<file path="src/rtl/gf_pow_pkg.sv">
// -----------------------------------------------------------------------------
// gf_pow_pkg: shared types and constants for the GF(2^N) power-map engine.
//   state_t    : engine FSM states (IDLE / RUN / DONE)
//   GF6_POLY   : default field modulus x^6 + x + 1
//   gf_mul_ref : behavioural carry-less multiply with reduction; up to N=16,
//                intended as a reference model for benches
// -----------------------------------------------------------------------------
package gf_pow_pkg;

  typedef enum logic [1:0] {
    IDLE = 2'd0,
    RUN  = 2'd1,
    DONE = 2'd2
  } state_t;

  localparam logic [6:0] GF6_POLY = 7'h43;

  // MSB-first shift-and-add multiply in GF(2^n); a and b must fit in n bits.
  function automatic logic [15:0] gf_mul_ref(input logic [15:0] a,
                                             input logic [15:0] b,
                                             input logic [16:0] poly,
                                             input int          n);
    logic [16:0] p;
    p = 17'd0;
    for (int i = n - 1; i >= 0; i--) begin
      p = p << 1;
      if (p[n]) begin
        p = p ^ poly;
      end else begin
        p = p;
      end
      if (b[i]) begin
        p = p ^ {1'b0, a};
      end else begin
        p = p;
      end
    end
    return p[15:0];
  endfunction

endpackage

</file>
<file path="src/rtl/gf_mul.sv">
// -----------------------------------------------------------------------------
// gf_mul: combinational multiplier in GF(2^N), polynomial basis.
//   a, b : N-bit field elements
//   p    : a*b reduced modulo POLY
// -----------------------------------------------------------------------------
module gf_mul #(
  parameter int         N    = 6,
  parameter logic [N:0] POLY = 7'h43
) (
  input  logic [N-1:0] a,
  input  logic [N-1:0] b,
  output logic [N-1:0] p
);

  // Horner evaluation over b's bits: shift, fold the overflow bit back in via
  // the low bits of the modulus, then conditionally add a.
  always_comb begin
    p = {N{1'b0}};
    for (int i = N - 1; i >= 0; i--) begin
      p = {p[N-2:0], 1'b0} ^ (p[N-1] ? POLY[N-1:0] : {N{1'b0}});
      p = p ^ (b[i] ? a : {N{1'b0}});
    end
  end

endmodule

</file>
<file path="src/rtl/gf_pow_engine.sv">
// -----------------------------------------------------------------------------
// gf_pow_engine: y = x^e in GF(2^N) via MSB-first square-and-multiply, one
// exponent bit per clock, always exactly N RUN cycles (constant time).
//   clk, rst             : clock, asynchronous active-high reset
//   in_valid / in_ready  : request handshake (in_ready high only in IDLE)
//   in_x, in_e           : base element and unsigned exponent
//   out_valid / out_ready: result handshake (out_valid high only in DONE)
//   out_y                : registered result, held until accepted
//   busy                 : high in RUN or DONE
// -----------------------------------------------------------------------------
module gf_pow_engine
  import gf_pow_pkg::*;
#(
  parameter int         N    = 6,
  parameter logic [N:0] POLY = GF6_POLY
) (
  input  logic         clk,
  input  logic         rst,
  input  logic         in_valid,
  output logic         in_ready,
  input  logic [N-1:0] in_x,
  input  logic [N-1:0] in_e,
  output logic         out_valid,
  input  logic         out_ready,
  output logic [N-1:0] out_y,
  output logic         busy
);

  localparam int CW = $clog2(N);

  if (N < 2 || N > 16) begin : g_bad_n
    $error("gf_pow_engine: N must be in 2..16");
  end
  if (POLY[N] != 1'b1) begin : g_bad_poly
    $error("gf_pow_engine: POLY must have bit N set");
  end

  state_t          state;
  state_t          state_next;
  logic            load;
  logic            step;
  logic [N-1:0]    acc;
  logic [N-1:0]    x_r;
  logic [N-1:0]    e_r;
  logic [CW-1:0]   cnt;
  logic [N-1:0]    sq;
  logic [N-1:0]    sq_x;
  logic [N-1:0]    acc_next;

  gf_mul #(.N(N), .POLY(POLY)) u_square (
    .a (acc),
    .b (acc),
    .p (sq)
  );

  gf_mul #(.N(N), .POLY(POLY)) u_mult (
    .a (sq),
    .b (x_r),
    .p (sq_x)
  );

  assign acc_next = e_r[cnt] ? sq_x : sq;
  assign out_y    = acc;

  // FSM state register.
  always_ff @(posedge clk or posedge rst) begin
    if (rst) begin
      state <= IDLE;
    end else begin
      state <= state_next;
    end
  end

  // Next-state and datapath control decode.
  always_comb begin
    state_next = state;
    load       = 1'b0;
    step       = 1'b0;
    case (state)
      IDLE: begin
        if (in_valid) begin
          state_next = RUN;
          load       = 1'b1;
        end else begin
          state_next = IDLE;
        end
      end
      RUN: begin
        step = 1'b1;
        if (cnt == {CW{1'b0}}) begin
          state_next = DONE;
        end else begin
          state_next = RUN;
        end
      end
      DONE: begin
        if (out_ready) begin
          state_next = IDLE;
        end else begin
          state_next = DONE;
        end
      end
      default: begin
        state_next = IDLE;
      end
    endcase
  end

  // Handshake/status flags registered from the next state so they line up
  // with the state register and never see a combinational input path.
  always_ff @(posedge clk or posedge rst) begin
    if (rst) begin
      in_ready  <= 1'b1;
      out_valid <= 1'b0;
      busy      <= 1'b0;
    end else begin
      in_ready  <= (state_next == IDLE);
      out_valid <= (state_next == DONE);
      busy      <= (state_next != IDLE);
    end
  end

  // Operand capture and one square(-and-multiply) step per RUN cycle.
  always_ff @(posedge clk or posedge rst) begin
    if (rst) begin
      acc <= {N{1'b0}};
      x_r <= {N{1'b0}};
      e_r <= {N{1'b0}};
      cnt <= {CW{1'b0}};
    end else if (load) begin
      acc <= {{(N-1){1'b0}}, 1'b1};
      x_r <= in_x;
      e_r <= in_e;
      cnt <= CW'(N - 1);
    end else if (step) begin
      acc <= acc_next;
      if (cnt != {CW{1'b0}}) begin
        cnt <= cnt - CW'(1);
      end
    end
  end

endmodule

</file>
<file path="config.mk">
export PLATFORM = ihp-sg13g2
export DESIGN_NAME = gf_pow_engine
export DESIGN_NICKNAME = d
export VERILOG_FILES = /design/src/rtl/gf_pow_pkg.sv /design/src/rtl/gf_mul.sv /design/src/rtl/gf_pow_engine.sv
export SDC_FILE = /design/constraint.sdc
export NUM_CORES = 1
export LEC_CHECK = 0
export BUFFER_PORTS_ARGS = -buffer_cell sg13g2_buf_2
export CORE_MARGIN = 20
export CORE_UTILIZATION = 59
export CTS_CLUSTER_DIAMETER = 30
export DETAILED_ROUTE_END_ITERATION = 10
export PLACE_DENSITY = 0.84
export SYNTH_ARGS = -nofsm -noshare
export SYNTH_HDL_FRONTEND = slang
export SYNTH_SLANG_ARGS = --single-unit
</file>
<file path="constraint.sdc">
create_clock -name clk -period 1.5 [get_ports clk]
set_clock_uncertainty 0.05 [all_clocks]
set_input_delay 0.075 -clock clk [delete_from_list [all_inputs] [get_ports clk]]
set_output_delay 0.075 -clock clk [all_outputs]
set_load 0.02 [all_outputs]
</file>
==> results of run 1 <==
final cells by class:
cell class	instances	area (sq um)
multi-input combinational	187	2020
inverter	14	76.2
clock buffer	5	72.6
clock inverter	3	16.3
timing repair buffer	69	635
fill	262	1460
sequential	25	1240
placed cells by master, fill, tap and decap left out, types with 7 or more instances in the layout:
cell | synthesis | final
a21o_1 | 8 | 8
a22oi_1 | 17 | 17
and2_1 | 9 | 9
buf_1 | 8 | 33
buf_2 | 5 | 28
buf_4 | 2 | 7
dfrbpq_1 | 25 | 18
dfrbpq_2 | 0 | 7
inv_1 | 14 | 17
mux2_1 | 12 | 12
nand2_1 | 23 | 23
nand2b_1 | 12 | 12
nand3_1 | 12 | 12
nor2b_1 | 11 | 11
o21ai_1 | 22 | 22
xnor2_1 | 7 | 7
xor2_1 | 8 | 8
per-layer routing:
| metal | vias to the layer above | track usage | share of wire |
|---|---|---|---|
| Metal5 | - | 0 | 0 |
| Metal4 | 0 | 0.000685 | 0.043 |
| Metal3 | 58 | 0.102 | 0.43 |
| Metal2 | 847 | 0.182 | 0.53 |
| Metal1 | 985 | - | - |
state kept, by name (all words and copies together) (netlist names):
register,flops
e_r,6
x_r,6
in_ready,1
cnt,3
out_valid,1
busy,1
state,1
out_y,6
stage by stage:
step	hold slack (ns)	area [sq um]	utilization	setup TNS [ns]	setup WS [ns]
global placement	0.193	3790	0.688	0	0.0800
detailed placement	0.196	3790	0.688	0	0.00960
finish	0.0160	4050	0.735	0	0.0564
CTS	0.00625	3920	0.710	0	0.00647
global route	0.000974	4050	0.735	-0.0471	-0.0419
floorplan	0.121	3520	-	0	0.0652
cells by family (layout without fill, tap and decap cells):
group | Yosys count | in the layout | share of synthesized area
AND/OR/NAND/NOR | 101 | 101 | 0.261
AO/OA/AOI/OAI | 56 | 56 | 0.166
buffers and inverters | 32 | 91 | 0.0794
flip-flops | 25 | 25 | 0.348
XOR/XNOR | 15 | 15 | 0.0619
multiplexers | 15 | 15 | 0.0840
timing repair:
item / CTS / global route
hold endpoints to repair: 2 / 2
setup endpoints to repair: 0 / 5
gates resized for setup: 0 / 11
hold buffers: 2 / 2
setup buffers: 0 / 8
final timing paths:
| kind | startpoint | end | slack (ns) | depth (start not counted) |
|---|---|---|---|---|
| worst max-delay path | out_y[4] | out_y[1] | 0.06 | 7 |
| worst min-delay path | in_x[4] | x_r[4] | 0.02 | 2 |
| worst max register to register | out_y[4] | out_y[1] | 0.06 | 7 |
| worst min register to register | e_r[4] | e_r[4] | 0.28 | 1 |
| max in group asynchronous | rst | busy | 0.94 | 3 |
| min in group asynchronous | rst | e_r[0] | 0.18 | 2 |
==> metrics.md, run 1 <==
| Metric | Value |
|---|---|
| Iteration-0 DRC Markers | `131` |
| Post-synth design cell area | `0.00352 sq mm` |
| Most common cell on crit path | `xor2_1` |
| Synth area leader | `dfrbpq_1` |
| Detail Route Metal3 WL | `2910 microns` |
| Number of failing setup endpoints in the final timing report | `0` |
| Max cap viols | `0` |
| Commonest cells in the netlist | `dfrbpq_1, nand2_1, o21ai_1` |
| Inserted Clock Buffers | `5` |
| # placed instances | `283` |
| Io pins | `25` |
| Ant diodes | `0` |
| Max Clk Rate | `0.693 GHz` |
| Overall fraction of global-route tracks in use | `0.0684` |
| Worst-Skew Late Latency | `0.19 ns` |
| Final cell count without fillers | `303` |
| Total gr overflow | `0` |
| Arrival time at the worst endpoint | `1.47 ns` |
| Standard-cell rows | `19` |
| Antenna violations before repair | `0` |
| Crit path buf inv count | `0` |
| Total nets after synthesis | `260` |
| Final Routed Wirelength | `6780 microns` |
| Initial DRT Pass Iterations | `4` |
| Clock tree root buffer cell | `buf_4` |
| Post-detailed-placement half-perimeter wirelength | `5100 microns` |
| PortBufs | `24` |
| Tap Count | `0` |
| Number of sinks on the clock net | `25` |
| Die Wd | `117 microns` |
| Maximum single-stage delay on the critical path | `0.23 ns` |
| Die footprint | `0.0137 sq mm` |
| Vias | `1890` |
| Top flip-flop cell by instance count after synthesis | `dfrbpq_1` |
| Clock tree from TritonCTS | `done` |
| Maximum level of the CTS H-tree | `2` |
| Global-route wire length before repair | `10900 microns` |
| Number of nets in the final layout | `318` |
| Vias in the first global route | `1782` |
| Antenna Nets Post-Route | `0` |
| Fraction of post-synthesis cell area in the top cell type by area | `0.348` |
| Wire length on Metal2 | `3580 microns` |
| Average detailed-routed wire length per instance | `22.4 microns` |
| Placeable core region | `0.00552 sq mm` |
| Worst hold-check path type | `in2reg` |
| Worst Path Max Fanout | `7` |
| Most used standard cell by instance count after synthesis | `dfrbpq_1` |
| Max-fanout violation count | `0` |
| Detailed-route vias per instance | `6.24` |
| Tightest Pin Transition | `0.472 ns` |
| Top area cells in the synthesized netlist | `dfrbpq_1, mux2_1, o21ai_1` |
| Highest-delay cell along the critical path | `dfrbpq_2` |
| Starting Density | `0.638` |
| Proportion of layout cells with a drive suffix above 1 | `0.158` |
| Gpl congestion | `0.499` |
| Endpoint type of the worst setup path | `flip-flop` |
| Outcome | `finished, final reports clean` |
| Maximum number of pins on one net before global-route repair | `9` |
| Number of synthesis warnings | `1` |
| Clock transition at the registers of the reported paths | `0.05 ns` |
| Count of unresolved DRC violations after routing | `0` |
| Worst Setup Start Kind | `flip-flop` |
| Cell-by-cell listing of the critical path | `xor2_1 > nand2_1 > xor2_1 > xor2_1 > mux2_1 > a21o_1 > nand4_1` |
| Crit Path Class | `reg2reg` |
| Min Clock Period, post-route | `1.44 ns` |
| Synthesized instance count | `244` |
| Count of final max-slew check failures | `0` |
| Area grow syn2layout | `15.2%` |
| Synthesis-stage register bit count | `25` |
| Metal4 layer wire length in the routed design | `292 microns` |
| Die Y-Extent | `117 microns` |
| Crit path required time | `1.53 ns` |
| Critical path's top delay family | `XOR/XNOR gates` |
| Final cycle utilization of the critical path | `0.962` |
| Worst slew slack as a fraction of its limit | `0.812` |
| Share of the yosys chip area belonging to registers | `0.348` |
| Mean area per synthesized cell | `14.4 sq um` |
| Maximum count of clock buffers along a single path | `2` |
| Total count of hold-check failures in the final report | `0` |
| Distinct cells, synth | `31` |
Power of run 1 is left out: the tool's default activity adds up to more than one toggle a clock period on the data nets, which glitch-free logic cannot reach.
==> run 2: changes to the inputs <==
- MAX_ROUTING_LAYER: default -> Metal4
==> run 2 against run 1 <==
Compared with the run above: clock-buffer cell count is the same; critical path depth is the same; largest cell class unchanged; critical endpoint unchanged; maximum frequency shrank 0.15%; sequential share of layout area shrank 0.16 points; via count grew 1.5%; non-clock buffer count grew 3.
==> metrics.md, run 2 (synthesized netlist as in run 1, its figures left out) <==
| Metric | Value |
|---|---|
| Outcome | `finished, final reports clean (unchanged)` |
| Vias in the first global route | `1800 (was 1782)` |
| Arrival time at the worst endpoint | `1.47 ns (about the same)` |
| Worst Path Max Fanout | `4 (was 7)` |
| Most common cell after layout, fill and taps aside | `buf_1 (unchanged)` |
| Standard-cell rows | `19 (unchanged)` |
| Metal4 layer wire length in the routed design | `323 microns (was 292 microns)` |
| Clock tree from TritonCTS | `done (unchanged)` |
| Placeable core region | `0.00552 sq mm (unchanged)` |
| Die Y-Extent | `117 microns (unchanged)` |
| Count of unresolved DRC violations after routing | `0 (unchanged)` |
| Iteration-0 DRC Markers | `122 (was 131)` |
| Number of nets in the final layout | `321 (was 318)` |
| Io pins | `25 (unchanged)` |
| Final cycle utilization of the critical path | `0.964 (was 0.962)` |
| Tap Count | `0 (unchanged)` |
| Average detailed-routed wire length per instance | `22.2 microns (was 22.4 microns)` |
| Maximum number of pins on one net before global-route repair | `9 (unchanged)` |
| Cell depth of the worst min-delay path | `2 (unchanged)` |
| Maximum count of clock buffers along a single path | `2 (unchanged)` |
| Worst reg-to-reg path cell count | `7 (unchanged)` |
| Most common cell on crit path | `xor2_1 (unchanged)` |
| Wire length on Metal2 | `3580 microns (about the same)` |
| Min Clock Period, post-route | `1.45 ns (was 1.44 ns)` |
| Initial DRT Pass Iterations | `4 (unchanged)` |
| Antenna violations before repair | `0 (unchanged)` |
| Final Routed Wirelength | `6810 microns (was 6780 microns)` |
| Proportion of layout cells with a drive suffix above 1 | `0.157 (was 0.158)` |
| Hold path start | `in_x[4] (unchanged)` |
| Beginning of the worst register-to-register path | `out_y[1] (was out_y[4])` |
| Hold Path End | `x_r[4] (unchanged)` |
| Worst setup slack for register-to-register paths | `0.05 ns (was 0.06 ns)` |
| Global-route wire length before repair | `10900 microns (about the same)` |
| Total gr overflow | `0 (unchanged)` |
| Gpl congestion | `0.616 (was 0.499)` |
| Number of failing setup endpoints in the final timing report | `0 (unchanged)` |
| Maximum level of the CTS H-tree | `2 (unchanged)` |
| Sum of negative setup slack | `0 ns (unchanged)` |
| Worst r2r dst | `out_y[1] (unchanged)` |
| Cell-by-cell listing of the critical path | `xor2_1 > nand2_1 > xor2_1 > xor2_1 > mux2_1 > a21o_1 > nand4_1 (unchanged)` |
| Clock tree root buffer cell | `buf_4 (unchanged)` |
| Area grow syn2layout | `15.8% (was 15.2%)` |
| Most used cells in the layout excluding fill and tap cells | `buf_1, buf_2, nand2_1 (unchanged)` |
| Endpoint type of the worst setup path | `flip-flop (unchanged)` |
| Critical path startpoint | `out_y[1] (was out_y[4])` |
| Clock transition at the registers of the reported paths | `0.05 ns (about the same)` |
| Max-fanout violation count | `0 (unchanged)` |
| Post-detailed-placement half-perimeter wirelength | `5100 microns (unchanged)` |
| Ant diodes | `0 (unchanged)` |
| PortBufs | `24 (unchanged)` |
| Maximum single-stage delay on the critical path | `0.22 ns (was 0.23 ns)` |
| Detail Route Metal3 WL | `2910 microns (unchanged)` |
| Overall fraction of global-route tracks in use | `0.0952 (was 0.0684)` |
| Count of final max-slew check failures | `0 (unchanged)` |
| Worst slew slack as a fraction of its limit | `0.822 (was 0.812)` |
| Worst Setup Start Kind | `flip-flop (unchanged)` |
| Antenna Nets Post-Route | `0 (unchanged)` |
| Total count of hold-check failures in the final report | `0 (unchanged)` |
| Number of sinks on the clock net | `25 (unchanged)` |
| Die footprint | `0.0137 sq mm (unchanged)` |
| Worst-Skew Late Latency | `0.19 ns (about the same)` |
| Worst hold-check path type | `in2reg (unchanged)` |
| Starting Density | `0.638 (unchanged)` |
| Crit path required time | `1.53 ns (about the same)` |
| Max Clk Rate | `0.692 GHz (was 0.693 GHz)` |
| Highest-delay cell along the critical path | `dfrbpq_2 (unchanged)` |
| Max cap viols | `0 (unchanged)` |
| Inserted Clock Buffers | `5 (unchanged)` |
| Vias | `1919 (was 1890)` |
| Detailed-route vias per instance | `6.27 (was 6.24)` |
| Die Wd | `117 microns (unchanged)` |
| Crit Path Class | `reg2reg (unchanged)` |
| Tightest Pin Transition | `0.447 ns (was 0.472 ns)` |
run 2: cell types whose count changed in the layout (fill, tap and decap cells not counted), sizes merged:
cell	delta
buf	+3
run 2: layout make-up:
type                    instances  area [sq um]
clock buffers                   5          72.6
clock inverters                 3          16.3
fillers                       264          1440
inverters                      14          76.2
multi-input cells             187          2020
flip-flops and latches         25          1240
repair buffers                 72           657
run 2: metal layers:
metal	GRT usage	part of all wire
Metal4	0.000685	0.047
Metal3	0.101	0.43
Metal5	-	0
Metal2	0.182	0.53
run 2: stage by stage:
stage	hold WS [ns]	setup slack, ns	cell area (sq um)	util	instances
floorplan	0.121	0.0652	3520	-	244
global placement	0.193	0.0800	3790	0.688	283
detailed placement	0.196	0.00960	3790	0.688	283
CTS	0.00625	0.00647	3920	0.710	293
global route	0.00107	-0.0257	4080	0.739	306
finish	0.0167	0.0542	4080	0.739	306
run 2: worst max-delay path: cells and delay by family (launching register included):
| family | cells | cell delay [ns] |
|---|---|---|
| mux | 1 | 0.22 |
| flops | 1 | 0.22 |
| compound gates | 1 | 0.13 |
| xor+xnor | 3 | 0.57 |
| simple gates | 2 | 0.14 |
run 2: worst max path at each step:
stage / slack [ns] / end
floorplan: 0.07 / out_y[1]
global placement: 0.08 / out_y[2]
detailed placement: 0.01 / out_y[2]
CTS: 0.006 / out_y[2]
global route: -0.03 / out_y[1]
finish: 0.05 / out_y[1]
run 2: timing repair:
item                       4_1_cts  5_1_grt
hold endpoints to repair         2        2
hold buffers                     2        2
setup endpoints to repair        0        5
setup buffers                    0       11
resized for setup                0       11
Power of run 2 is left out for the same reason.
==> run 3: changes to the inputs <==
- CORE_UTILIZATION: 59 -> 35
- GPL_ROUTABILITY_DRIVEN: default -> 0
- PLACE_DENSITY: 0.84 -> 0.55
==> run 3 against run 2 <==
Compared with the run above: critical path type unchanged; wire length rose by 5.4%; register-to-register slack improved by 0.05 ns; critical endpoint is now out_y[2]; maximum frequency rose by 3.9%; design area barely moved; final cell count rose by 0.65%; largest cell class unchanged; global-route usage fell by 2.4 points.
==> metrics.md, run 3 (synthesized netlist as in run 1, its figures left out) <==
| Metric | Value |
|---|---|
| Sum of negative setup slack | `0 ns (unchanged)` |
| Average detailed-routed wire length per instance | `23.3 microns (was 22.2 microns)` |
| Standard-cell rows | `25 (was 19)` |
| Worst slew slack as a fraction of its limit | `0.875 (was 0.822)` |
| Starting Density | `0.373 (was 0.638)` |
| Min Clock Period, post-route | `1.39 ns (was 1.45 ns)` |
| Total count of hold-check failures in the final report | `0 (unchanged)` |
| Most common cell after layout, fill and taps aside | `buf_1 (unchanged)` |
| Clock transition at the registers of the reported paths | `0.05 ns (about the same)` |
| Antenna Nets Post-Route | `0 (unchanged)` |
| Total gr overflow | `0 (unchanged)` |
| Count of unresolved DRC violations after routing | `0 (unchanged)` |
| Area grow syn2layout | `15.8% (about the same)` |
| Total of fill cells in the finished design | `625 (was 264)` |
| Placeable core region | `0.00943 sq mm (was 0.00552 sq mm)` |
| Io pins | `25 (unchanged)` |
| Proportion of layout cells with a drive suffix above 1 | `0.162 (was 0.157)` |
| Vias | `1856 (was 1919)` |
| Worst Path Max Fanout | `6 (was 4)` |
| Die Wd | `140 microns (was 117 microns)` |
| Post-detailed-placement half-perimeter wirelength | `5610 microns (was 5100 microns)` |
| Number of failing setup endpoints in the final timing report | `0 (unchanged)` |
| Max cap viols | `0 (unchanged)` |
| Arrival time at the worst endpoint | `1.42 ns (was 1.47 ns)` |
| Detailed-route vias per instance | `6.03 (was 6.27)` |
| Final Routed Wirelength | `7170 microns (was 6810 microns)` |
| Number of nets in the final layout | `323 (was 321)` |
| Die footprint | `0.0197 sq mm (was 0.0137 sq mm)` |
| Crit path required time | `1.52 ns (was 1.53 ns)` |
| Clock tree from TritonCTS | `done (unchanged)` |
| Worst-Skew Late Latency | `0.20 ns (was 0.19 ns)` |
| Most used cells in the layout excluding fill and tap cells | `buf_1, buf_2, o21ai_1, nand2_1, dfrbpq_1 (was buf_1, buf_2, nand2_1)` |
| Worst Setup Start Kind | `flip-flop (unchanged)` |
| Tightest Pin Transition | `0.313 ns (was 0.447 ns)` |
| Tap Count | `0 (unchanged)` |
| Iteration-0 DRC Markers | `107 (was 122)` |
| Maximum level of the CTS H-tree | `2 (unchanged)` |
| Clock tree root buffer cell | `buf_4 (unchanged)` |
| Maximum number of pins on one net before global-route repair | `9 (unchanged)` |
| Ant diodes | `0 (unchanged)` |
| PortBufs | `24 (unchanged)` |
| Initial DRT Pass Iterations | `4 (unchanged)` |
| Count of final max-slew check failures | `0 (unchanged)` |
| Crit Path Class | `reg2reg (unchanged)` |
| Vias in the first global route | `1815 (was 1800)` |
| Outcome | `finished, final reports clean (unchanged)` |
| Die Y-Extent | `140 microns (was 117 microns)` |
| Final cycle utilization of the critical path | `0.928 (was 0.964)` |
| Antenna violations before repair | `0 (unchanged)` |
| Inserted Clock Buffers | `5 (unchanged)` |
| Max-fanout violation count | `0 (unchanged)` |
| Worst hold-check path type | `in2reg (unchanged)` |
| Maximum count of clock buffers along a single path | `2 (unchanged)` |
| Overall fraction of global-route tracks in use | `0.0712 (was 0.0952)` |
| Global-route wire length before repair | `11300 microns (was 10900 microns)` |
| Max Clk Rate | `0.718 GHz (was 0.692 GHz)` |
| Number of sinks on the clock net | `25 (unchanged)` |
| Endpoint type of the worst setup path | `flip-flop (unchanged)` |
==> run 3: cell count changes in the layout (fill, tap and decap cells not counted), sizes merged <==
cell / delta
buf: +2
==> run 3: area by class of cell <==
| cell class | instances | area [sq um] | share of cell area |
|---|---|---|---|
| multi-input cells | 187 | 2020 | 0.496 |
| repair buffers | 74 | 653 | 0.160 |
| clock inverters | 3 | 16.3 | 0.00401 |
| clock buffers | 5 | 72.6 | 0.0178 |
| flip-flops and latches | 25 | 1240 | 0.303 |
| inverters | 14 | 76.2 | 0.0187 |
==> run 3: repair_timing <==
action,4_1_cts,5_1_grt
setup buffers,0,10
endpoints found under the hold margin,2,2
pin swaps,2,11
setup endpoints to repair,2,6
hold buffers,2,2
gates resized for setup,0,17
==> run 3: final timing paths <==
path                          start       end  slack [ns]  depth (start not counted)
max reg2reg                out_y[5]  out_y[2]        0.11                          8
min                         in_e[4]    e_r[4]        0.01                          2
max in group asynchronous       rst  out_y[2]        0.90                          3
min reg2reg                  e_r[1]    e_r[1]        0.27                          1
min in group asynchronous       rst    x_r[2]        0.18                          2
max                        out_y[5]  out_y[2]        0.11                          8
==> run 3: worst max-delay path, cell delays in order, from the launching register on <==
cell,delay [ns]
dfrbpq_2,0.23
buf_1,0.10
mux2_2,0.20
a221oi_1,0.14
buf_2,0.14
or3_1,0.11
nand3_1,0.13
nand4_1,0.08
nand4_1,0.10
==> run 3: metrics by stage <==
step / instance area [sq um] / util / hold slack [ns] / std cells / setup slack [ns]
finish: 4080 / 0.432 / 0.0130 / 308 / 0.108
global route: 4080 / 0.432 / 0.000727 / 308 / -0.0189
CTS: 3920 / 0.415 / 0.00557 / 296 / 0.000148
detailed placement: 3800 / 0.403 / 0.197 / 286 / 0.00976
global placement: 3800 / 0.403 / 0.196 / 286 / 0.0181
floorplan: 3520 / - / 0.121 / 244 / 0.0652
==> run 3: metal layers <==
| layer | global-route usage | routed length, microns | share of wire |
|---|---|---|---|
| Metal5 | - | 0 | 0 |
| Metal4 | 0 | 198 | 0.028 |
| Metal3 | 0.0869 | 3250 | 0.45 |
| Metal2 | 0.122 | 3730 | 0.52 |
Power of run 3 is left out for the same reason.
